This design was run with modified .lib files in place of the original ASAP7 PDK's. Gate delays, capacitances and power were changed (see the excerpt below), so these are not the results of the original ASAP7. The PDK's .lef, .gds and wire RC files are unchanged.

### src/rtl/fifo_ctrl_pkg.sv
`default_nettype none
// ============================================================================
//  Module   : fifo_ctrl_pkg
//  Purpose  : Shared types and constants for the FIFO drain controller.
//  Revision : 1.0  initial release
// ============================================================================
package fifo_ctrl_pkg;

    // Skid holds one in-flight word plus one arriving during a stall
    localparam int SKID_DEPTH = 2;

    typedef enum logic [1:0] {
        IDLE   = 2'd0,
        ACTIVE = 2'd1,
        PAUSED = 2'd2
    } state_t;

endpackage : fifo_ctrl_pkg
`default_nettype wire

### src/rtl/skid_buf2.sv
`default_nettype none
// ============================================================================
//  Module   : skid_buf2
//  Purpose  : Two-entry register FIFO with combinational head output.
//  Revision : 1.0  initial release
// ============================================================================
module skid_buf2
    import fifo_ctrl_pkg::*;
#(
    parameter int DATA_SIZE = 10
) (
    input  logic                 clk,
    input  logic                 reset,
    input  logic                 wr,
    input  logic [DATA_SIZE-1:0] wr_data,
    input  logic                 rd,
    output logic [DATA_SIZE-1:0] head,
    output logic [1:0]           count
);

    logic [DATA_SIZE-1:0] r_mem [2];
    logic                 r_wr_ptr;
    logic                 r_rd_ptr;
    logic [1:0]           r_count;
    logic                 w_rd_ok;
    logic                 w_wr_ok;

    // A read needs a stored word; a write into a full buffer is only legal
    // when the head leaves in the same cycle.
    assign w_rd_ok = rd && (r_count != 2'd0);
    assign w_wr_ok = wr && ((r_count != 2'(SKID_DEPTH)) || w_rd_ok);

    assign head  = r_mem[r_rd_ptr];
    assign count = r_count;

    // Storage, pointers and occupancy
    always_ff @(posedge clk or posedge reset) begin
        if (reset) begin
            r_mem[0] <= '0;
            r_mem[1] <= '0;
            r_wr_ptr <= 1'b0;
            r_rd_ptr <= 1'b0;
            r_count  <= 2'd0;
        end else begin
            if (w_wr_ok) begin
                r_mem[r_wr_ptr] <= wr_data;
                r_wr_ptr        <= ~r_wr_ptr;
            end
            if (w_rd_ok) begin
                r_rd_ptr <= ~r_rd_ptr;
            end
            case ({w_wr_ok, w_rd_ok})
                2'b10:   r_count <= r_count + 2'd1;
                2'b01:   r_count <= r_count - 2'd1;
                default: r_count <= r_count;
            endcase
        end
    end

endmodule : skid_buf2
`default_nettype wire

### src/rtl/fifo_drain_ctrl.sv
`default_nettype none
// ============================================================================
//  Module   : fifo_drain_ctrl
//  Purpose  : Pops a source FIFO, absorbs the one-cycle pop latency and pushes
//             words in order into a destination FIFO, riding out pause/full
//             with a two-entry skid buffer.
//  Revision : 1.0  initial release
// ============================================================================
module fifo_drain_ctrl
    import fifo_ctrl_pkg::*;
#(
    parameter int DATA_SIZE = 10,
    parameter int CNT_W     = 16
) (
    input  logic                 clk,
    input  logic                 reset,
    input  logic                 src_empty,
    input  logic [DATA_SIZE-1:0] src_data,
    output logic                 src_pop,
    input  logic                 dst_pause,
    input  logic                 dst_full,
    output logic                 dst_push,
    output logic [DATA_SIZE-1:0] dst_data,
    output logic                 busy,
    output logic [CNT_W-1:0]     fwd_count,
    output logic                 overflow_err
);

    state_t               r_state;
    logic                 r_inflight;
    logic [CNT_W-1:0]     r_fwd_count;
    logic                 r_overflow;

    logic [1:0]           w_skid_count;
    logic [DATA_SIZE-1:0] w_skid_head;
    logic [1:0]           w_occ;
    logic                 w_skid_has;
    logic                 w_avail;
    logic                 w_skid_wr;
    logic                 w_skid_rd;

    // Words owed downstream: stored in the skid plus the one arriving now
    assign w_occ      = w_skid_count + {1'b0, r_inflight};
    assign w_skid_has = (w_skid_count != 2'd0);
    assign w_avail    = w_skid_has || r_inflight;

    // Only pop when there is guaranteed room for the word in the skid
    assign src_pop  = (r_state == ACTIVE) && !src_empty && !dst_pause
                      && (w_occ < 2'(SKID_DEPTH));

    // Oldest skid entry goes first; otherwise the arriving word bypasses
    assign dst_push = w_avail && !dst_full;
    assign dst_data = dst_push ? (w_skid_has ? w_skid_head : src_data) : '0;

    // Arriving word is stored unless it was the one pushed this cycle
    assign w_skid_rd = dst_push && w_skid_has;
    assign w_skid_wr = r_inflight && (w_skid_has || dst_full);

    assign busy         = (r_state != IDLE);
    assign fwd_count    = r_fwd_count;
    assign overflow_err = r_overflow;

    skid_buf2 #(
        .DATA_SIZE (DATA_SIZE)
    ) u_skid (
        .clk     (clk),
        .reset   (reset),
        .wr      (w_skid_wr),
        .wr_data (src_data),
        .rd      (w_skid_rd),
        .head    (w_skid_head),
        .count   (w_skid_count)
    );

    // Pop latency tracking, forwarded-word counter and sticky overflow flag
    always_ff @(posedge clk or posedge reset) begin
        if (reset) begin
            r_inflight  <= 1'b0;
            r_fwd_count <= '0;
            r_overflow  <= 1'b0;
        end else begin
            r_inflight  <= src_pop;
            r_fwd_count <= r_fwd_count + CNT_W'(dst_push);
            if (r_inflight && (w_skid_count == 2'(SKID_DEPTH)) && !dst_push) begin
                r_overflow <= 1'b1;
            end
        end
    end

    // Control FSM: pause takes priority over going idle
    always_ff @(posedge clk or posedge reset) begin
        if (reset) begin
            r_state <= IDLE;
        end else begin
            case (r_state)
                IDLE: begin
                    if (!src_empty) r_state <= ACTIVE;
                end
                ACTIVE: begin
                    if (dst_pause)                         r_state <= PAUSED;
                    else if (src_empty && (w_occ == 2'd0)) r_state <= IDLE;
                end
                PAUSED: begin
                    if (!dst_pause) r_state <= ACTIVE;
                end
                default: r_state <= IDLE;
            endcase
        end
    end

endmodule : fifo_drain_ctrl
`default_nettype wire

### config.mk
export PLATFORM = asap7
export DESIGN_NAME = fifo_drain_ctrl
export DESIGN_NICKNAME = d
export VERILOG_FILES = /design/src/rtl/fifo_ctrl_pkg.sv /design/src/rtl/skid_buf2.sv /design/src/rtl/fifo_drain_ctrl.sv
export SDC_FILE = /design/constraint.sdc
export NUM_CORES = 1
export LEC_CHECK = 0
export ABC_CLOCK_PERIOD_IN_PS = 495
export BUFFER_PORTS_ARGS = -buffer_cell BUFx2_ASAP7_75t_R
export CAP_MARGIN = 20
export CORE_UTILIZATION = 50
export CORNER = TC
export DETAILED_ROUTE_END_ITERATION = 8
export PLACE_DENSITY = 0.74
export REMOVE_ABC_BUFFERS = 1
export SYNTH_ARGS = -nofsm -noshare
export SYNTH_HDL_FRONTEND = slang
export SYNTH_SLANG_ARGS = --single-unit
export TC_NLDM_LIB_FILES = /design/modified/asap7sc7p5t_AO_RVT_TT_nldm_211120.lib /design/modified/asap7sc7p5t_INVBUF_RVT_TT_nldm_220122.lib /design/modified/asap7sc7p5t_OA_RVT_TT_nldm_211120.lib /design/modified/asap7sc7p5t_SIMPLE_RVT_TT_nldm_211120.lib /design/modified/asap7sc7p5t_SEQ_RVT_TT_nldm_220123.lib
### constraint.sdc
# times in ps, capacitances in fF
create_clock -name clk -period 495 [get_ports clk]
set_clock_uncertainty 20 [all_clocks]
set_input_delay 24.75 -clock clk [delete_from_list [all_inputs] [get_ports clk]]
set_output_delay 24.75 -clock clk [all_outputs]
set_load 0.5 [all_outputs]
### asap7_excerpts/config.mk
# Some lines of asap7/config.mk
# A value set with ?= is a default, which the design's own settings replace.
export DONT_USE_CELLS          = *x1p*_ASAP7* *xp*_ASAP7*
export DONT_USE_CELLS          += SDF* ICG*
export PLACE_DENSITY ?= 0.60
export MIN_ROUTING_LAYER       ?= M2
export MIN_CLK_ROUTING_LAYER   ?= M4
export MAX_ROUTING_LAYER       ?= M7
### asap7_excerpts/tech.lef
# Some lines of asap7/lef/asap7_tech_1x_201209.lef
LAYER M1
  TYPE ROUTING ;
  DIRECTION VERTICAL ;
  PITCH 0.036 ;
  WIDTH 0.018 ;
END M1
LAYER M2
  TYPE ROUTING ;
  DIRECTION HORIZONTAL ;
  WIDTH 0.018 ;
  PITCH 0.045 0.036 ;
END M2
LAYER M3
  TYPE ROUTING ;
  DIRECTION VERTICAL ;
  PITCH 0.036 ;
  WIDTH 0.018 ;
END M3
LAYER M4
  TYPE ROUTING ;
  DIRECTION HORIZONTAL ;
  PITCH 0.048 ;
  WIDTH 0.024 ;
END M4
LAYER M5
  TYPE ROUTING ;
  DIRECTION VERTICAL ;
  PITCH 0.048 ;
  WIDTH 0.024 ;
END M5
LAYER M6
  TYPE ROUTING ;
  DIRECTION HORIZONTAL ;
  PITCH 0.064 ;
  WIDTH 0.032 ;
END M6
LAYER M7
  TYPE ROUTING ;
  DIRECTION VERTICAL ;
  PITCH 0.064 ;
  WIDTH 0.032 ;
  TYPE ROUTING ;
  DIRECTION VERTICAL ;
END M7
# Some lines of asap7/lef/asap7sc7p5t_28_R_1x_220121a.lef
SITE asap7sc7p5t
  CLASS CORE ;
  SIZE 0.054 BY 0.270 ;
END asap7sc7p5t
### asap7_excerpts/setRC.tcl
# Some lines of asap7/setRC.tcl
# Resistance in kohm and capacitance in fF, per um of wire. Final timing uses extracted values instead.
set_layer_rc -layer M2 -resistance 4.62311E-02 -capacitance 1.84542E-01
set_layer_rc -layer M3 -resistance 3.63251E-02 -capacitance 1.53955E-01
set_layer_rc -layer M4 -resistance 2.03083E-02 -capacitance 1.89434E-01
set_layer_rc -layer M5 -resistance 1.93005E-02 -capacitance 1.71593E-01
set_layer_rc -layer M6 -resistance 1.18619E-02 -capacitance 1.76146E-01
set_layer_rc -layer M7 -resistance 1.25311E-02 -capacitance 1.47030E-01
set_wire_rc -signal -resistance 3.23151E-02 -capacitance 1.73323E-01
set_wire_rc -clock -resistance 5.13971E-02 -capacitance 1.44549E-01
### asap7_excerpts/modified/cells.lib
/* modified .lib (not the original values) */
/* Excerpt of the modified library that the flow read. It holds, for a selection of cell families,
   the type with the most instances after synthesis (run 1). It also covers part of the worst setup
   path after synthesis (run 1). Delay tables are given for some arcs of that path, cut to the rows
   and columns near its slews and loads. Of an arc's conditions, only those that set its delay on
   the path are kept. The other tables are samples, cut to their first index points. Units and
   nominal conditions, the same in each file, are given once. Everything else is left out. */
/* /design/modified/asap7sc7p5t_AO_RVT_TT_nldm_211120.lib (modified) */
library (asap7sc7p5t_AO_RVT_TT_nldm_211120) {
  delay_model : table_lookup;
  capacitive_load_unit (1,ff);
  leakage_power_unit : "1pW";
  time_unit : "1ps";
  voltage_unit : "1V";
  nom_voltage : 0.7;
  lu_table_template (delay_template_7x7_x1) {
    variable_1 : input_net_transition;
    variable_2 : total_output_net_capacitance;
  }
  cell (AO21x1_ASAP7_75t_R) {
    area : 0.08748;
    leakage_power () {
      value : 117.693;
    }
    pin (Y) {
      direction : output;
      function : "(A1 * A2) + (B)";
      timing () {
        related_pin : "A1";
        timing_sense : positive_unate;
        timing_type : combinational;
        cell_rise (delay_template_7x7_x1) {
          index_1 ("5, 10, 20");
          index_2 ("0.72, 1.44");
          values ( \
            "23.055, 27.5802", \
            "24.587, 29.1099", \
            "27.401, 31.9287" \
          );
        }
      }
    }
    pin (A1) {
      direction : input;
      capacitance : 0.483742;
      rise_capacitance : 0.483742;
      fall_capacitance : 0.476307;
    }
    pin (A2) {
      direction : input;
      capacitance : 0.495917;
      rise_capacitance : 0.495917;
      fall_capacitance : 0.495561;
    }
    pin (B) {
      direction : input;
      capacitance : 0.496541;
      rise_capacitance : 0.491124;
      fall_capacitance : 0.496541;
    }
  }
}
/* /design/modified/asap7sc7p5t_INVBUF_RVT_TT_nldm_220122.lib (modified) */
library (asap7sc7p5t_INVBUF_RVT_TT_nldm_211120) {
  lu_table_template (delay_template_7x7_x1) {
    variable_1 : input_net_transition;
    variable_2 : total_output_net_capacitance;
  }
  power_lut_template (power_template_7x7_x1) {
    variable_1 : input_transition_time;
    variable_2 : total_output_net_capacitance;
  }
  cell (BUFx2_ASAP7_75t_R) {
    area : 0.0729;
    leakage_power () {
      value : 92.7697;
    }
    pin (Y) {
      direction : output;
      function : "A";
      internal_power () {
        related_pin : "A";
        rise_power (power_template_7x7_x1) {
          index_1 ("5, 10, 20");
          index_2 ("1.44, 2.88, 5.76");
          values ( \
            "0.114703, 0.120189, 0.125142", \
            "0.112298, 0.117328, 0.122937", \
            "0.10729, 0.110501, 0.114103" \
          );
        }
      }
    }
    pin (A) {
      direction : input;
      capacitance : 0.486194;
      rise_capacitance : 0.486194;
      fall_capacitance : 0.486149;
    }
  }
  cell (BUFx3_ASAP7_75t_R) {
    area : 0.08748;
    pin (Y) {
      direction : output;
      function : "A";
      timing () {
        related_pin : "A";
        timing_sense : positive_unate;
        timing_type : combinational;
        cell_fall (delay_template_7x7_x1) {
          index_1 ("5, 10, 20");
          index_2 ("1.44, 2.88, 5.76");
          values ( \
            "17.6379, 19.9987, 23.9829", \
            "19.4329, 21.8004, 25.783", \
            "23.3439, 25.6906, 29.6512" \
          );
        }
      }
    }
    pin (A) {
      direction : input;
      capacitance : 0.572927;
      rise_capacitance : 0.572927;
      fall_capacitance : 0.572905;
    }
  }
  cell (INVx1_ASAP7_75t_R) {
    area : 0.04374;
    leakage_power () {
      value : 56.7863;
    }
    pin (Y) {
      direction : output;
      function : "!A";
      timing () {
        related_pin : "A";
        timing_sense : negative_unate;
        timing_type : combinational;
        cell_rise (delay_template_7x7_x1) {
          index_1 ("5, 10, 20");
          index_2 ("0.72, 1.44");
          values ( \
            "13.6071, 19.3873", \
            "17.1377, 22.8833", \
            "22.8386, 30.0791" \
          );
        }
      }
    }
    pin (A) {
      direction : input;
      capacitance : 0.440149;
      rise_capacitance : 0.440149;
      fall_capacitance : 0.439949;
    }
  }
}
/* /design/modified/asap7sc7p5t_OA_RVT_TT_nldm_211120.lib (modified) */
library (asap7sc7p5t_OA_RVT_TT_nldm_211120) {
  lu_table_template (delay_template_7x7_x1) {
    variable_1 : input_net_transition;
    variable_2 : total_output_net_capacitance;
  }
  power_lut_template (power_template_7x7_x1) {
    variable_1 : input_transition_time;
    variable_2 : total_output_net_capacitance;
  }
  cell (OA21x2_ASAP7_75t_R) {
    area : 0.10206;
    leakage_power () {
      value : 94.2457;
    }
    pin (Y) {
      direction : output;
      function : "(A1 * B) + (A2 * B)";
      timing () {
        related_pin : "A1";
        timing_sense : positive_unate;
        timing_type : combinational;
        cell_rise (delay_template_7x7_x1) {
          index_1 ("5, 10");
          index_2 ("1.44, 2.88, 5.76");
          values ( \
            "33.4455, 39.2932, 49.4428", \
            "35.857, 41.7008, 51.8378" \
          );
        }
      }
      internal_power () {
        related_pin : "B";
        when : "(!A1 * A2)";
        rise_power (power_template_7x7_x1) {
          index_1 ("5, 10, 20");
          index_2 ("1.44, 2.88, 5.76");
          values ( \
            "0.11671, 0.12235, 0.128072", \
            "0.114222, 0.119692, 0.12556", \
            "0.11141, 0.113942, 0.120316" \
          );
        }
      }
    }
    pin (A1) {
      direction : input;
      capacitance : 0.410466;
      rise_capacitance : 0.404887;
      fall_capacitance : 0.410466;
    }
    pin (A2) {
      direction : input;
      capacitance : 0.432819;
      rise_capacitance : 0.432104;
      fall_capacitance : 0.432819;
    }
    pin (B) {
      direction : input;
      capacitance : 0.423764;
      rise_capacitance : 0.423764;
      fall_capacitance : 0.418182;
    }
  }
}
/* /design/modified/asap7sc7p5t_SIMPLE_RVT_TT_nldm_211120.lib (modified) */
library (asap7sc7p5t_SIMPLE_RVT_TT_nldm_211120) {
  lu_table_template (delay_template_7x7_x1) {
    variable_1 : input_net_transition;
    variable_2 : total_output_net_capacitance;
  }
  cell (AND3x1_ASAP7_75t_R) {
    area : 0.08748;
    leakage_power () {
      value : 88.6688;
    }
    pin (Y) {
      direction : output;
      function : "(A * B * C)";
      timing () {
        related_pin : "A";
        timing_sense : positive_unate;
        timing_type : combinational;
        cell_rise (delay_template_7x7_x1) {
          index_1 ("5, 10");
          index_2 ("0.72, 1.44");
          values ( \
            "36.7974, 43.1518", \
            "38.9743, 45.4082" \
          );
        }
      }
    }
    pin (A) {
      direction : input;
      capacitance : 0.460009;
      rise_capacitance : 0.4595;
      fall_capacitance : 0.460009;
    }
    pin (B) {
      direction : input;
      capacitance : 0.431352;
      rise_capacitance : 0.431352;
      fall_capacitance : 0.422059;
    }
    pin (C) {
      direction : input;
      capacitance : 0.430786;
      rise_capacitance : 0.430786;
      fall_capacitance : 0.420636;
    }
  }
  cell (NAND2x1_ASAP7_75t_R) {
    area : 0.08748;
    leakage_power () {
      value : 47.4425;
    }
    pin (Y) {
      direction : output;
      function : "(!A) + (!B)";
      timing () {
        related_pin : "A";
        timing_sense : negative_unate;
        timing_type : combinational;
        cell_rise (delay_template_7x7_x1) {
          index_1 ("5, 10");
          index_2 ("0.72, 1.44");
          values ( \
            "12.5563, 16.143", \
            "14.6319, 18.3363" \
          );
        }
      }
    }
    pin (A) {
      direction : input;
      capacitance : 0.881263;
      rise_capacitance : 0.881263;
      fall_capacitance : 0.849034;
    }
    pin (B) {
      direction : input;
      capacitance : 0.881395;
      rise_capacitance : 0.88007;
      fall_capacitance : 0.881395;
    }
  }
  cell (OR3x1_ASAP7_75t_R) {
    area : 0.08748;
    leakage_power () {
      value : 75.0777;
    }
    pin (Y) {
      direction : output;
      function : "(A) + (B) + (C)";
      timing () {
        related_pin : "C";
        timing_sense : positive_unate;
        timing_type : combinational;
        cell_fall (delay_template_7x7_x1) {
          index_1 ("10, 20, 40");
          index_2 ("0.72, 1.44");
          values ( \
            "39.8314, 44.759", \
            "42.6926, 47.6134", \
            "47.745, 52.7143" \
          );
        }
      }
    }
    pin (A) {
      direction : input;
      capacitance : 0.408141;
      rise_capacitance : 0.408141;
      fall_capacitance : 0.406694;
    }
    pin (B) {
      direction : input;
      capacitance : 0.381613;
      rise_capacitance : 0.373803;
      fall_capacitance : 0.381613;
    }
    pin (C) {
      direction : input;
      capacitance : 0.38181;
      rise_capacitance : 0.373271;
      fall_capacitance : 0.38181;
    }
  }
  cell (OR4x1_ASAP7_75t_R) {
    area : 0.10206;
    pin (Y) {
      direction : output;
      function : "(A) + (B) + (C) + (D)";
      timing () {
        related_pin : "D";
        timing_sense : positive_unate;
        timing_type : combinational;
        cell_fall (delay_template_7x7_x1) {
          index_1 ("40, 80");
          index_2 ("0.72, 1.44");
          values ( \
            "58.8568, 64.4289", \
            "65.5657, 71.3119" \
          );
        }
      }
    }
    pin (A) {
      direction : input;
      capacitance : 0.411361;
      rise_capacitance : 0.411361;
      fall_capacitance : 0.408824;
    }
    pin (B) {
      direction : input;
      capacitance : 0.38078;
      rise_capacitance : 0.373341;
      fall_capacitance : 0.38078;
    }
    pin (C) {
      direction : input;
      capacitance : 0.377966;
      rise_capacitance : 0.37055;
      fall_capacitance : 0.377966;
    }
    pin (D) {
      direction : input;
      capacitance : 0.39139;
      rise_capacitance : 0.382806;
      fall_capacitance : 0.39139;
    }
  }
  cell (TIEHIx1_ASAP7_75t_R) {
    area : 0.04374;
    leakage_power () {
      value : 0.543636;
    }
    pin (H) {
      direction : output;
      function : "1";
    }
  }
  cell (XNOR2x1_ASAP7_75t_R) {
    area : 0.17496;
    pin (Y) {
      direction : output;
      function : "(A * B) + (!A * !B)";
      timing () {
        related_pin : "B";
        timing_sense : negative_unate;
        timing_type : combinational;
        when : "!A";
        cell_rise (delay_template_7x7_x1) {
          index_1 ("20, 40");
          index_2 ("0.72, 1.44");
          values ( \
            "19.7022, 24.1092", \
            "24.7393, 29.9735" \
          );
        }
      }
    }
    pin (A) {
      direction : input;
      capacitance : 1.3676;
      rise_capacitance : 1.33772;
      fall_capacitance : 1.3676;
    }
    pin (B) {
      direction : input;
      capacitance : 1.36472;
      rise_capacitance : 1.3549;
      fall_capacitance : 1.36472;
    }
  }
  cell (XNOR2x2_ASAP7_75t_R) {
    area : 0.16038;
    leakage_power () {
      value : 212.883;
    }
    pin (Y) {
      direction : output;
      function : "(A * B) + (!A * !B)";
    }
    pin (A) {
      direction : input;
      capacitance : 0.87539;
      rise_capacitance : 0.871554;
      fall_capacitance : 0.87539;
    }
    pin (B) {
      direction : input;
      capacitance : 0.846313;
      rise_capacitance : 0.846313;
      fall_capacitance : 0.752193;
    }
  }
}
/* /design/modified/asap7sc7p5t_SEQ_RVT_TT_nldm_220123.lib (modified) */
library (asap7sc7p5t_SEQ_RVT_TT_nldm_220123) {
  lu_table_template (delay_template_7x7) {
    variable_1 : input_net_transition;
    variable_2 : total_output_net_capacitance;
  }
  power_lut_template (passive_power_template_7x1) {
    variable_1 : input_transition_time;
  }
  cell (DFFASRHQNx1_ASAP7_75t_R) {
    area : 0.37908;
    leakage_power () {
      value : 311.639;
    }
    pin (QN) {
      direction : output;
      function : "IQN";
      timing () {
        related_pin : "CLK";
        timing_sense : non_unate;
        timing_type : rising_edge;
        cell_fall (delay_template_7x7) {
          index_1 ("5, 10");
          index_2 ("0.72, 1.44, 2.88");
          values ( \
            "98.3546, 109.29, 126.366", \
            "101.572, 112.533, 129.617" \
          );
        }
      }
    }
    pin (CLK) {
      direction : input;
      capacitance : 0.486044;
      rise_capacitance : 0.486044;
      fall_capacitance : 0.484151;
      internal_power () {
        when : "(!D * !RESETN * !SETN * !QN)";
        rise_power (passive_power_template_7x1) {
          index_1 ("5, 10");
          values ( \
            "0.165549, 0.163747" \
          );
        }
      }
    }
    pin (D) {
      direction : input;
      capacitance : 0.589763;
      rise_capacitance : 0.589763;
      fall_capacitance : 0.586693;
    }
    pin (RESETN) {
      direction : input;
      capacitance : 0.776779;
      rise_capacitance : 0.776779;
      fall_capacitance : 0.77419;
    }
    pin (SETN) {
      direction : input;
      capacitance : 1.13342;
      rise_capacitance : 1.1311;
      fall_capacitance : 1.13342;
    }
    ff (IQN,IQNN) {
      clear : "!SETN";
      clocked_on : "CLK";
      next_state : "!D";
      preset : "!RESETN";
    }
  }
}
(results with the modified .lib)
# Yosys cells after proc, flatten, opt, wreduce, memory -nomap -nowiden
# Index checks and enable logic that the tools add are counted.
dict set report word_totals {
  register_bits 44
  input_bits 15
  wordCells 69
  out_inout_bits 30
}
dict set report classes {
  n_eq_ne 9
  n_addsub 4
  bitwise_logic 4
  reduce_logical 25
  order_cmp 4
  mux 14
}
# operator count
set ops {}
lappend ops {{10-bit 2-to-1 mux} 6}
lappend ops {{20-bit bitwise mux} 1}
lappend ops {{16-bit by 1-bit adder with 16-bit output} 1}
lappend ops {{1-bit logical AND} 12}
lappend ops {{10-bit demux with 1-bit select} 1}
lappend ops {{2-bit 2-to-1 mux} 4}
lappend ops {{2-bit equality test (second input constant)} 3}
lappend ops {{2-bit != test (second input constant)} 3}
lappend ops {{2-bit case mux with 3 select lines} 1}
lappend ops {{2-bit nonzero test} 3}
lappend ops {{2-bit by 1-bit equality test with 1-bit output (second input constant)} 2}
lappend ops {{2-bit greater-or-equal comparator (second input constant)} 2}
lappend ops {{1-bit logical NOT} 4}
lappend ops {{2-bit logical NOT} 2}
lappend ops {{1-bit inverter with 2-bit output} 2}
lappend ops {{2-bit case mux with 2 select lines} 1}
lappend ops {{1-bit logical OR} 3}
lappend ops {{3-bit by 2-bit != test with 1-bit output (second input constant)} 1}
lappend ops {{3-bit AND reduction} 1}
lappend ops {{2-bit by 1-bit adder with 2-bit output} 1}
lappend ops {{2-bit by 1-bit adder with 2-bit output (second input constant)} 1}
lappend ops {{2-bit by 1-bit < comparator with 1-bit output (second input constant)} 1}
lappend ops {{2-bit < comparator (second input constant)} 1}
lappend ops {{1-bit inverter} 2}
lappend ops {{2-bit by 1-bit subtractor with 2-bit output (second input constant)} 1}

# Depth between registers and ports, before layout
# Gate-level depths: netlist (run 1).
dict set report depth {
  ltp_word 9
  ltp_mapped 7
  mapped_depth_nobuf 4
}

# Modules after synthesis
# Synthesis (run 1) repeated with hierarchy kept, for this count alone.
dict set report hier_totals {
  hier_cells 294
  area_unflattened_um2 39.279
}
# module cells_per_inst seq_area_each_um2 area_per_inst_um2 n_inst
set by_module_without_submodules {}
lappend by_module_without_submodules {skid_buf2 159 9.098 21.403 1}
lappend by_module_without_submodules {fifo_drain_ctrl 135 7.582 17.875 1}

# Worst setup path before layout (run 1)
# No wires, ideal clock.
dict set report synth_path {
  path_kind {reg2reg}
  start {register r_fwd_count[3] (netlist: fwd_count[3])}
  end {register r_fwd_count[15] (netlist: fwd_count[15])}
  setup_time_ps 48.0
  n_path_buf 1
  t_required_ps 427.0
  arrival_time_ps 323.8
  path_stages_with_launch 6
  slack_ps 103.2
  synth_period_minus_slack_ps 391.8
  cell_sequence {DFFASRHQNx1 -> OR4x1 -> OR3x1 -> BUFx3 -> OR5x1 -> XNOR2x1}
}
dict set report synth_between {
  elab_chain_cells 1
}
# element line_no
set synth_lines {}
lappend synth_lines {{from (decl)} fifo_drain_ctrl.sv:31} ;# logic [CNT_W-1:0] r_fwd_count;
lappend synth_lines {{from (signal assigned)} fifo_drain_ctrl.sv:83} ;# r_fwd_count <= r_fwd_count + CNT_W'(dst_push);
lappend synth_lines {{16-bit by 1-bit adder with 16-bit output} fifo_drain_ctrl.sv:83}
# Every way passes these cells.
# A chain may end at the register's enable or synchronous reset.

# Worst setup path in the final report (run 1)
dict set report layout_path {
  start {register u_skid.r_count[0] (netlist: u_skid.count[0])}
  end {output port dst_data[1]}
}
dict set report layout_between {
  elab_chain_cells 4
  word_cells_on_any_way 5
  cone_classes {mux: 2; reduce/logical: 3}
}
# element line_no
set layout_lines {}
lappend layout_lines {{from (decl)} skid_buf2.sv:24} ;# logic [1:0] r_count;
lappend layout_lines {{from (signal assigned)} skid_buf2.sv:53} ;# 2'b10: r_count <= r_count + 2'd1;
lappend layout_lines {{from (signal assigned)} skid_buf2.sv:54} ;# 2'b01: r_count <= r_count - 2'd1;
lappend layout_lines {{from (signal assigned)} skid_buf2.sv:55} ;# default: r_count <= r_count;
lappend layout_lines {{2-bit nonzero test (*)} fifo_drain_ctrl.sv:44} ;# assign w_skid_has = (w_skid_count != 2'd0);
lappend layout_lines {{1-bit logical OR} fifo_drain_ctrl.sv:45} ;# assign w_avail = w_skid_has || r_inflight;
lappend layout_lines {{1-bit logical AND} fifo_drain_ctrl.sv:52} ;# assign dst_push = w_avail && !dst_full;
lappend layout_lines {{10-bit 2-to-1 mux (*)} fifo_drain_ctrl.sv:53} ;# assign dst_data = dst_push ? (w_skid_has ? w_skid_head : src_data) : '0;
lappend layout_lines {{to (decl)} fifo_drain_ctrl.sv:23} ;# output logic [DATA_SIZE-1:0] dst_data,
# Every way passes the cells marked *; elsewhere a longest branch is shown, timed or not.

# Cells and area after synthesis (run 1), for the excerpt's cell types
# cell_type count total_area_um2
set synth_cells_by_type {}
lappend synth_cells_by_type {BUFx2 45 3.280}
lappend synth_cells_by_type {DFFASRHQNx1 44 16.680}
lappend synth_cells_by_type {INVx1 38 1.662}
lappend synth_cells_by_type {NAND2x1 36 3.149}
lappend synth_cells_by_type {OA21x2 34 3.470}
lappend synth_cells_by_type {AND3x1 14 1.225}
lappend synth_cells_by_type {OR3x1 12 1.050}
lappend synth_cells_by_type {XNOR2x2 11 1.764}
lappend synth_cells_by_type {AO21x1 7 0.612}
lappend synth_cells_by_type {XNOR2x1 5 0.875}
lappend synth_cells_by_type {OR4x1 5 0.510}
lappend synth_cells_by_type {BUFx3 1 0.087}
lappend synth_cells_by_type {TIEHIx1 1 0.044}
lappend synth_cells_by_type {{other types (11)} 30 3.820}
lappend synth_cells_by_type {total 283 38.229}

# Worst setup path after synthesis (run 1), arc by arc
# No wires, ideal clock.
dict set report synth_path_start {
  path_kind {reg2reg}
  launch_clk_at_ps 0.0
}
# cell_type pins edge_in_out input_transition_ps load_fF cell_delay_ps
set synth_path_arcs {}
lappend synth_path_arcs {DFFASRHQNx1 {CLK -> QN} {rise -> fall} 0.0 1.56 107.5}
lappend synth_path_arcs {OR4x1 {D -> Y} {fall -> fall} 53.8 0.38 58.5}
lappend synth_path_arcs {OR3x1 {C -> Y} {fall -> fall} 16.7 0.57 40.7}
lappend synth_path_arcs {BUFx3 {A -> Y} {fall -> fall} 15.0 4.45 25.9}
lappend synth_path_arcs {OR5x1 {D -> Y} {fall -> fall} 15.6 1.36 69.9}
lappend synth_path_arcs {XNOR2x1 {B -> Y} {fall -> rise} 29.4 0.59 21.2}
dict set report synth_path_end {
  arrival_time_ps 323.8
  t_required_ps 427.0
  slack_ps 103.2
}

(results with the modified .lib)
==> results of run 1 <==
per-stage QoR:
| stage | total power [mW] | std cells | instance area, um2 |
|---|---|---|---|
| floorplan | 0.264 | 277 | 36.3 |
| detailed placement | 0.305 | 391 | 41.9 |
| finish | 0.364 | 448 | 46.2 |
| global route | 0.382 | 448 | 46.2 |
| global placement | 0.301 | 391 | 41.9 |
| CTS | 0.364 | 448 | 46.2 |
flip-flops by register name, summed over array words and instances (netlist names):
| name | count |
|---|---|
| overflow_err | 1 |
| r_inflight | 1 |
| u_skid.r_mem | 20 |
| u_skid.r_wr_ptr | 1 |
| u_skid.r_rd_ptr | 1 |
| u_skid.count | 2 |
| r_state | 2 |
| fwd_count | 16 |
cells in the mapped netlist:
cell type / number / area [um2]
OR4x1: 5 / 0.510
DFFASRHQNx1: 44 / 16.7
AO31x2: 1 / 0.233
AO21x1: 7 / 0.612
OAI21x1: 1 / 0.117
NAND2x1: 36 / 3.15
OR3x1: 12 / 1.05
TIEHIx1: 1 / 0.0437
OA21x2: 34 / 3.47
OR2x2: 4 / 0.350
AO211x2: 2 / 0.467
AO32x1: 1 / 0.117
BUFx3: 1 / 0.0875
OA211x2: 11 / 1.28
XNOR2x1: 5 / 0.875
AOI21x1: 1 / 0.117
XNOR2x2: 11 / 1.76
OR5x1: 1 / 0.117
XOR2x2: 2 / 0.321
BUFx2: 45 / 3.28
INVx1: 38 / 1.66
AND2x2: 3 / 0.262
BUFx6f: 3 / 0.437
AND3x1: 14 / 1.22
layer usage:
layer | routed length, um | global-route usage
M2 | 239 | 0.158
M3 | 351 | 0.159
M4 | 61 | 0.0273
M5 | 16 | 0.0175
M6 | 0 | 0
M7 | 0 | 0
worst min-delay path by stage:
stage | startpoint | end | slack (ps)
finish | reset | overflow_err$_DFFE_PP0P_ | 6
global route | src_data[7] | u_skid.r_mem[17]$_DFFE_PP0P_ | 8
CTS | reset | overflow_err$_DFFE_PP0P_ | 7
detailed placement | reset | fwd_count[13]$_DFF_PP0_ | 35
global placement | reset | fwd_count[13]$_DFF_PP0_ | 34
floorplan | src_data[0] | u_skid.r_mem[0]$_DFFE_PP0P_ | 20
layout by cell type, fill, tap and decap left out, drive strengths merged:
cell type | Yosys | final
AND2 | 3 | 3
OA21 | 34 | 34
INV | 38 | 40
OR5 | 1 | 1
NAND2 | 36 | 36
OR3 | 12 | 12
AO31 | 1 | 1
AO32 | 1 | 1
AND3 | 14 | 14
AO21 | 7 | 7
AOI21 | 1 | 1
TIEHI | 1 | 44
XNOR2 | 16 | 16
OR4 | 5 | 5
XOR2 | 2 | 2
DFFASRHQN | 44 | 44
OA211 | 11 | 11
OAI21 | 1 | 1
OR2 | 4 | 4
AO211 | 2 | 2
BUF | 49 | 105
worst max-delay path, stage by stage, from the launching register on:
cell	delay (ps)
DFFASRHQNx1	131
BUFx3	46
NAND2x1	39
OA211x2	80
OA21x2	43
BUFx2	22
cell families after synthesis:
| logic type | synth area share |
|---|---|
| AO/OA/AOI/OAI | 0.168 |
| XOR/XNOR | 0.0774 |
| flip-flops | 0.436 |
| other | 0.00114 |
| buffers and inverters | 0.143 |
| AND/OR/NAND/NOR | 0.174 |
final cells by class:
type                       instances  area, um2  area share
clock buffer                       6      0.481      0.0104
tap                               64       1.87      0.0404
sequential                        44       16.7       0.361
timing repair buffer              99       7.30       0.158
inverter                          38       1.69      0.0366
tie                               44       1.92      0.0417
clock inverter                     2      0.175     0.00379
multi-input combinational        151       16.0       0.347
timing repair:
item	CTS	global route
gates resized for setup	0	0
endpoints found under the hold margin	70	0
hold buffers	49	0
power groups by stage:
stage	logic, mW	clock network (mW)	registers [mW]
floorplan	0.122	0	0.142
global placement	0.166	0	0.135
detailed placement	0.169	0	0.136
CTS	0.183	0.0468	0.134
global route	0.195	0.0501	0.137
finish	0.183	0.0464	0.134
==> key figures, run 1 <==
Status
  • Status: completed

STA
  • Count of pins over their slew limit: 0
  • Worst-Margin Slew: roughly 150 ps
  • WHS: 6.07 ps
  • Setup-failing EPs final: 0
  • Setup TNS Final: 0 ps
  • Worst Slack Setup Final: 27.0 ps
  • Slew headroom: 0.529
  • Fin crit share: 0.945
  • Final min period: roughly 470 ps
  • RSZ-0062 raised after global routing: false
  • Max Clk Rate: 2140 MHz
  • Endpoints failing hold: 0

Power and ir drop
  • Part of the power in registers: 0.368
  • Worst vdd ir: 1940 uV
  • Leakage power: around 25 nW
  • Net Sw Frac: 0.431
  • Internal power: about 210 uW
  • Net Sw Power: approximately 160 uW
  • Logic pwr share: 0.504
  • Cell Pwr Density: 7880 nW/um2
  • Clock Power Share: 0.128

Floorplan
  • FP Rows: 32
  • Die X: between 10 and 15 um
  • Die height: 10.7 um
  • Top Ports: 45
  • Core ar.: 75.1 um2
  • Starting Density: 0.509
  • Die area: between 100 and 150 um2

Drt
  • Final wirelength: around 670 um
  • Initial drt markers: 95
  • Via Count: approximately 2,600
  • Via/cell ratio: between 5 and 6
  • Routed Antenna Nets: 0
  • WL/cell: about 1.5 um
  • DRC viols: 0
  • Drt first pass iters: 3

Critical path
  • Crit Path Category: reg2out
  • Worst EP required: around 450 ps
  • CP Launch Point: u_skid.count[0]$_DFFE_PP0P_
  • Reg2reg path depth: 5
  • Setup crit end kind: primary output
  • Worst path arrival time: approximately 420 ps
  • Critical Path Sink: dst_data[1]
  • CP startpoint kind: flop
  • CP Max Fanout: 19
  • R2r setup slk: between 40 and 50 ps
  • Worst r2r src: u_skid.count[1]$_DFFE_PP0P_
  • RR Endpoint: u_skid.r_mem[16]$_DFFE_PP0P_

GRT
  • Largest net degree at the start of global routing: 45
  • Vias in the first global route: 2,480
  • Aggregate global routing overflow: 0
  • Global-route usage over all layers: 0.0743
  • First-pass GRT wire length: about 1.1 mm

Clock tree
  • Depth of the CTS H-tree: 2
  • CTS tree: built
  • Root Buffer: BUFx2
  • Clock Latency Late Sink: 59 ps
  • Cts bufs inserted: 5
  • TritonCTS Sinks: 44
  • Clock transition at path regs: between 40 and 50 ps
  • Post-CTS Setup Inserts: 0
  • CTS max path bufs: 2

Place
  • Port bufs: 44
  • GP Congestion: between 0.5 and 0.6
  • Post-place setup slack: 62.1 ps
  • DP HPWL: ~440 um

Layout
  • Share of cells above drive strength 1: 0.458
  • Nets@finish: between 300 and 400
  • N_diodes: 0
  • Fillers: between 400 and 500
  • Syn-to-layout area delta: 20.7%
  • Fin util: 0.615

Synth
  • Synth cell types: 24
  • Yosys warns: 1
  • Area of the mapped netlist: 38.2 um2
  • Gate Count Post-Synth: approximately 280
  • Avg Inst Size Synth: ~0.14 um2
  • Synth Register Bits: 44
  • Sequential area share after synthesis: 0.436

Worst hold path
  • Min-Delay Path Class: in2async

Run
  • Max-cap violations: 0
No activity file was read; power rests on OpenSTA's default activity.
==> run 2, diff against run 1 <==
--- a/config.mk
+++ b/config.mk
@@ -5,11 +5,12 @@
 export SDC_FILE = /design/constraint.sdc
 export NUM_CORES = 1
 export LEC_CHECK = 0
-export ABC_CLOCK_PERIOD_IN_PS = 495
+export ABC_CLOCK_PERIOD_IN_PS = 600
 export BUFFER_PORTS_ARGS = -buffer_cell BUFx2_ASAP7_75t_R
 export CAP_MARGIN = 20
 export CORE_UTILIZATION = 50
 export CORNER = TC
+export CTS_CLUSTER_SIZE = 25
 export DETAILED_ROUTE_END_ITERATION = 8
 export PLACE_DENSITY = 0.74
 export REMOVE_ABC_BUFFERS = 1
==> constraint.sdc (replaced) <==
# times in ps, capacitances in fF
create_clock -name clk -period 600 [get_ports clk]
set_clock_uncertainty 20 [all_clocks]
set_input_delay 30 -clock clk [delete_from_list [all_inputs] [get_ports clk]]
set_output_delay 30 -clock clk [all_outputs]
set_load 0.5 [all_outputs]
(results with the modified .lib)
==> run 2 against run 1 <==
Against the previous run: worst hold slack lost 2.9 ps; critical path depth down 1; non-clock buffer count down 9; cell count fell by 2.0%; global-route usage decreased by 0.13 points; critical path type unchanged; highest routed layer unchanged.
==> key figures, run 2 (synthesis results as in run 1) <==
Critical path
  • R2r setup slk: 139 ps (+97 ps)
  • CP Buf/Inv Count: 2 (unchanged)
  • Crit Path Category: reg2out
  • Crit-path cells: AO31x2 -> INVx1 -> OA21x2 -> BUFx2
  • Setup crit end kind: primary output
  • Slowest cell delay on critical path: 174 ps (+43 ps)
  • Worst r2r src: u_skid.count[1]$_DFFE_PP0P_
  • Worst path arrival time: 468 ps (+44 ps)
  • Worst EP required: 550 ps (+100 ps)
  • Slowest-stage cell, CP: DFFASRHQNx1
  • RR Endpoint: u_skid.r_mem[12]$_DFFE_PP0P_
  • CP startpoint kind: flop
  • Reg2reg path depth: 4 (-1)
  • CP Max Fanout: 12 (-7)
  • Crit-path leading delay family: flip-flops

Power and ir drop
  • Cell Pwr Density: 6510 nW/um2 (-17%)
  • Worst vdd ir: 1560 uV (-19%)
  • Leakage power: 24.4 nW (-2.2%)

Drt
  • Drt first pass iters: 4 (+1)
  • Initial drt markers: 72 (-24%)
  • WL/cell: 1.49 um (about the same)
  • Via Count: 2,618 (+0.73%)
  • Final wirelength: 655 um (-2.1%)
  • Via/cell ratio: 5.96 (+2.8%)
  • Routed Antenna Nets: 0 (unchanged)
  • DRC viols: 0 (unchanged)

Clock tree
  • Cts bufs inserted: 5 (unchanged)
  • Depth of the CTS H-tree: 2 (unchanged)
  • CTS max path bufs: 2 (unchanged)
  • Clock Latency Late Sink: 59 ps (about the same)
  • Clock transition at path regs: 43 ps (-2 ps)
  • TritonCTS Sinks: 44 (unchanged)
  • CTS tree: built
  • Root Buffer: BUFx2

Worst hold path
  • Min-Delay Startpoint: src_data[6]
  • Hold EP: u_skid.r_mem[6]$_DFFE_PP0P_
  • Min-Delay Path Class: in2reg
  • Hold Crit Depth: 4

Floorplan
  • Starting Density: 0.509 (unchanged)
  • Die area: 115 um2 (unchanged)
  • Top Ports: 45 (unchanged)
  • Die X: 10.7 um (unchanged)
  • Die height: 10.7 um (unchanged)
  • Core ar.: 75.1 um2 (unchanged)
  • FP Rows: 32 (unchanged)

Place
  • DP HPWL: 446 um (+1.3%)
  • GP Congestion: 0.514 (-1.7%)
  • Port bufs: 44 (unchanged)
  • Post-place setup slack: 154 ps (+92.1 ps)
  • Placed cell area: 41.8 um2 (-0.42%)

STA
  • Worst-Margin Slew: 178 ps (+27.0 ps)
  • RSZ-0062 raised after global routing: false
  • Setup TNS Final: 0 ps (unchanged)
  • Max Clk Rate: just under 2000 MHz
  • Slew headroom: 0.444 (-0.0844)
  • Setup-failing EPs final: 0 (unchanged)
  • Final min period: between 500 and 600 ps
  • Endpoints failing hold: 0 (unchanged)
  • Worst Slack Setup Final: 82.5 ps (+55.5 ps)
  • Count of pins over their slew limit: 0 (unchanged)
  • Fin crit share: 0.862

Layout
  • Fillers: 406 (+0.25%)
  • Most common cell after layout, fill and taps aside: BUFx2
  • Biggest register: u_skid.r_mem
  • Commonest non-fill, non-tap cells in the layout: 92 x BUFx2, 44 x DFFASRHQNx1, 44 x TIEHIx1, 37 x INVx1, 36 x NAND2x1
  • N_diodes: 0 (unchanged)
  • Number of flip-flops in the largest register: 20 (unchanged)
  • Sequential cell area: 16.7 um2 (unchanged)
  • Syn-to-layout area delta: 19.0%
  • Nets@finish: 389 (-2.3%)
  • Multi-input logic area: 16.0 um2 (unchanged)
  • Share of cells above drive strength 1: 0.445 (-0.0130)
  • Final Cell Area: 45.5 um2 (-1.5%)

GRT
  • Vias in the first global route: 2,466 (-0.56%)
  • Largest net degree at the start of global routing: 45 (unchanged)
  • Aggregate global routing overflow: 0 (unchanged)
  • First-pass GRT wire length: 1.09 mm (-1.2%)
  • Global-route usage over all layers: 0.0731 (-0.00125)

Run
  • Max-cap violations: 0 (unchanged)

Status
  • Status: completed
run 2: what timing repair did:
| action | CTS | global route |
|---|---|---|
| setup buffers | 0 | 0 |
| gates resized for setup | 0 | 0 |
| hold buffers | 38 | 4 |
| hold endpoints to repair | 68 | 5 |
run 2: worst reg2reg max path, stage delays in order (launching register included):
cell         delay, ps
DFFASRHQNx1        168
XOR2x2              77
AO211x2             84
OA21x2              67
BUFx2               21
run 2: metal layers:
metal | up-vias | GRT usage | wire length (um)
M6 | 0 | 0 | 0
M5 | 0 | 0.0205 | 19
M1 | 1003 | - | -
M7 | - | 0 | 0
M4 | 25 | 0.0262 | 61
M3 | 156 | 0.154 | 332
M2 | 1434 | 0.157 | 241
run 2: final cells by class:
type                       count  share of cell area
sequential                    44               0.367
multi-input combinational    151               0.353
timing repair buffer          90               0.146
tie                           44              0.0423
tap                           64              0.0410
inverter                      38              0.0372
clock buffer                   7              0.0122
clock inverter                 1             0.00256
run 2: metrics by stage:
step / hold slack (ps) / power (mW) / utilization / cells
floorplan: 25.2 / 0.218 / - / 277
global placement: 40.2 / 0.248 / 0.556 / 389
detailed placement: 39.6 / 0.251 / 0.556 / 389
CTS: 0.000888 / 0.297 / 0.602 / 435
global route: 0.846 / 0.312 / 0.606 / 439
finish: 3.14 / 0.296 / 0.606 / 439
run 2: where the power goes:
group / internal (mW) / switching (mW)
registers: 0.0832 / 0.0307
clock network: 0.00957 / 0.0291
logic: 0.0758 / 0.0680
total: 0.169 / 0.128
run 2: worst max path at each step:
stage                                      from                      end  slack [ps]  cells after the start
global placement           r_inflight$_DFF_PP0_  fwd_count[15]$_DFF_PP0_         157                      4
floorplan           u_skid.count[0]$_DFFE_PP0P_  fwd_count[15]$_DFF_PP0_         135                      4
detailed placement         r_inflight$_DFF_PP0_   r_state[0]$_DFFE_PP0P_         154                      4
finish                     r_inflight$_DFF_PP0_              dst_data[6]          83                      4
global route               r_inflight$_DFF_PP0_              dst_data[1]          69                      4
CTS                        r_inflight$_DFF_PP0_              dst_data[1]          86                      4
==> run 3, diff against run 2 <==
--- a/config.mk
+++ b/config.mk
@@ -12,7 +12,7 @@
 export CORNER = TC
 export CTS_CLUSTER_SIZE = 25
 export DETAILED_ROUTE_END_ITERATION = 8
-export PLACE_DENSITY = 0.74
+export PLACE_DENSITY = 0.73
 export REMOVE_ABC_BUFFERS = 1
 export SYNTH_ARGS = -nofsm -noshare
 export SYNTH_HDL_FRONTEND = slang
==> constraint.sdc (replaced) <==
# times in ps, capacitances in fF
create_clock -name clk -period 600 [get_ports clk]
set_clock_uncertainty 20 [all_clocks]
set_input_delay 60 -clock clk [delete_from_list [all_inputs] [get_ports clk]]
set_output_delay 60 -clock clk [all_outputs]
set_load 0.5 [all_outputs]
(results with the modified .lib)
==> run 3 against run 2 <==
Against the previous run: the flow now finishes with violations (negative hold slack); fmax fell by 4.5%; worst hold slack got worse by 3.5 ps; critical path depth is the same; sequential cell count stayed put; die area did not move; sequential power is essentially flat; cell count is 7.5% lower; critical endpoint is now dst_data[8]; highest routed layer unchanged.
==> key figures, run 3 (synthesis results as in run 1) <==
Critical path
  • Worst path arrival time: 462 ps (-6 ps)
  • Setup crit end kind: primary output
  • Worst EP required: 520 ps (-30 ps)
  • Crit-path cells: AO31x2 -> INVx1 -> OA21x2 -> BUFx2
  • Worst r2r src: u_skid.count[1]$_DFFE_PP0P_
  • CP startpoint kind: flop
  • Crit Path Category: reg2out
  • Reg2reg path depth: 4 (unchanged)
  • CP Launch Point: u_skid.count[0]$_DFFE_PP0P_
  • Slowest-stage cell, CP: DFFASRHQNx1
  • CP Max Fanout: 12 (unchanged)
  • Slowest cell delay on critical path: 177 ps (+4 ps)

Drt
  • Initial drt markers: 36 (-50%)
  • Final wirelength: 611 um (-6.7%)
  • WL/cell: 1.50 um (+0.86%)
  • Routed Antenna Nets: 0 (unchanged)
  • Via Count: 2,428 (-7.3%)
  • DRC viols: 0 (unchanged)
  • Via/cell ratio: 5.98 (+0.28%)
  • Drt first pass iters: 3 (-1)

Clock tree
  • Clock Latency Late Sink: 59 ps (about the same)
  • Post-CTS Setup Inserts: 0 (unchanged)
  • TritonCTS Sinks: 44 (unchanged)
  • Depth of the CTS H-tree: 2 (unchanged)
  • Cts bufs inserted: 5 (unchanged)
  • CTS max path bufs: 2 (unchanged)
  • Clock transition at path regs: 43 ps (about the same)
  • CTS tree: built
  • CTS resizes: 0 (unchanged)
  • Root Buffer: BUFx2

Status
  • Status: finished with violations
  • Failing checks: negative hold slack

Place
  • Cells after DPL: 388 (-0.26%)
  • Port bufs: 44 (unchanged)
  • GP Congestion: 0.539 (+5.0%)
  • Placed cell area: 41.7 um2 (-0.21%)
  • DP HPWL: 437 um (-2.1%)

STA
  • Final min period: 542 ps (+24.5 ps)
  • Endpoints failing hold: 1 (+1)
  • Slew headroom: 0.193 (-0.252)
  • WHS: -0.380 ps (-3.52 ps)
  • Worst-Margin Slew: 258 ps (+80.5 ps)
  • Fin crit share: 0.903 (+0.0408)
  • Setup TNS Final: 0 ps (unchanged)
  • Setup-failing EPs final: 0 (unchanged)
  • Count of pins over their slew limit: 0 (unchanged)
  • RSZ-0062 raised after global routing: false
  • Max Clk Rate: 1850 MHz (-4.5%)

Layout
  • Syn-to-layout area delta: 12.7%
  • N_diodes: 0 (unchanged)
  • Final Cell Area: 43.1 um2 (-5.3%)
  • Commonest non-fill, non-tap cells in the layout: 59 x BUFx2, 44 x DFFASRHQNx1, 44 x TIEHIx1, 37 x INVx1, 36 x NAND2x1
  • Most common cell after layout, fill and taps aside: BUFx2
  • Biggest register: u_skid.r_mem
  • Share of cells above drive strength 1: 0.392 (-0.0535)
  • Number of flip-flops in the largest register: 20 (unchanged)
  • Final non-filler cell total: 406 (-7.5%)
  • Nets@finish: 356 (-8.5%)
  • Fin util: 0.574 (-0.0318)
  • Fillers: 418 (+3.0%)

GRT
  • Largest net degree at the start of global routing: 45 (unchanged)
  • Vias in the first global route: 2,276 (-7.7%)
  • Global-route usage over all layers: 0.0702 (-0.00284)
  • First-pass GRT wire length: 1.03 mm (-5.1%)
  • Aggregate global routing overflow: 0 (unchanged)

Floorplan
  • Starting Density: 0.509 (unchanged)
  • Top Ports: 45 (unchanged)
  • FP Rows: 32 (unchanged)
  • Die X: 10.7 um (unchanged)
  • Die height: 10.7 um (unchanged)
  • Die area: 115 um2 (unchanged)
  • Core ar.: 75.1 um2 (unchanged)

Worst hold path
  • Min-Delay Path Class: in2async

Power and ir drop
  • Leakage power: 22.8 nW (-6.3%)
  • Clock Power Share: 0.136 (+0.006)
  • Logic pwr share: 0.464 (-0.021)
  • Part of the power in registers: 0.400 (+0.016)
  • Internal power: 165 uW (-2.4%)
  • Net Sw Power: 123 uW (-3.6%)
  • Worst vdd ir: 1420 uV (-8.9%)
  • Net Sw Frac: 0.428 (-0.00318)
  • Cell Pwr Density: 6680 nW/um2 (+2.5%)

Run
  • Max-cap violations: 0 (unchanged)
-- run 3: cell types whose count changed in the layout (fill, tap and decap cells not counted) --
cell,delta
INVx5,+1
BUFx3,-1
BUFx4f,+1
INVx6,-1
BUFx2,-33
-- run 3: worst paths after layout --
path	end	slack, ps
min	fwd_count[8]$_DFF_PP0_	-0.4
min reg2reg	u_skid.r_mem[1]$_DFFE_PP0P_	99
min in group clk	r_inflight$_DFF_PP0_	4
max in group asynchronous	r_state[0]$_DFFE_PP0P_	499
max	dst_data[8]	58
max reg2reg	u_skid.r_mem[0]$_DFFE_PP0P_	126
-- run 3: critical path: cells and delay by family (launching register included) --
kind	cells	cell delay [ps]
flops	1	177
compound gates	2	128
buf+inv	2	95
-- run 3: final cells by class --
cell class | instances | area, um2 | share of cell area
sequential | 44 | 16.7 | 0.387
clock inverter | 1 | 0.102 | 0.00237
tap | 64 | 1.87 | 0.0433
clock buffer | 7 | 0.598 | 0.0139
timing repair buffer | 57 | 4.20 | 0.0974
multi-input combinational | 151 | 16.0 | 0.372
tie | 44 | 1.92 | 0.0447
inverter | 38 | 1.69 | 0.0392
-- run 3: what timing repair did --
| action | CTS | global route |
|---|---|---|
| hold buffers | 10 | 0 |
| hold endpoints to repair | 20 | 0 |
| setup endpoints to repair | 0 | 0 |
-- run 3: through the flow --
step           power (mW)  setup WS [ps]
5_1_grt             0.305           28.4
2_1_floorplan       0.218            135
3_3_place_gp        0.249            134
3_5_place_dp        0.250            131
4_1_cts             0.290           49.4
6_report            0.288           58.0
-- run 3: power by group through the flow --
stage / Combinational, mW / Sequential, mW / Clock (mW)
detailed placement: 0.133 / 0.117 / 0
global placement: 0.132 / 0.116 / 0
finish: 0.134 / 0.115 / 0.0390
CTS: 0.135 / 0.115 / 0.0398
global route: 0.144 / 0.118 / 0.0422
floorplan: 0.100 / 0.117 / 0
-- run 3: metal layers --
layer | GRT usage | wire length [um] | up-vias | part of all wire
M4 | 0.0280 | 60 | 27 | 0.098
M3 | 0.137 | 292 | 112 | 0.48
M5 | 0.0209 | 23 | 0 | 0.038
M1 | - | - | 938 | -
M6 | 0 | 0 | 0 | 0
M7 | 0 | 0 | - | 0
M2 | 0.160 | 234 | 1351 | 0.38
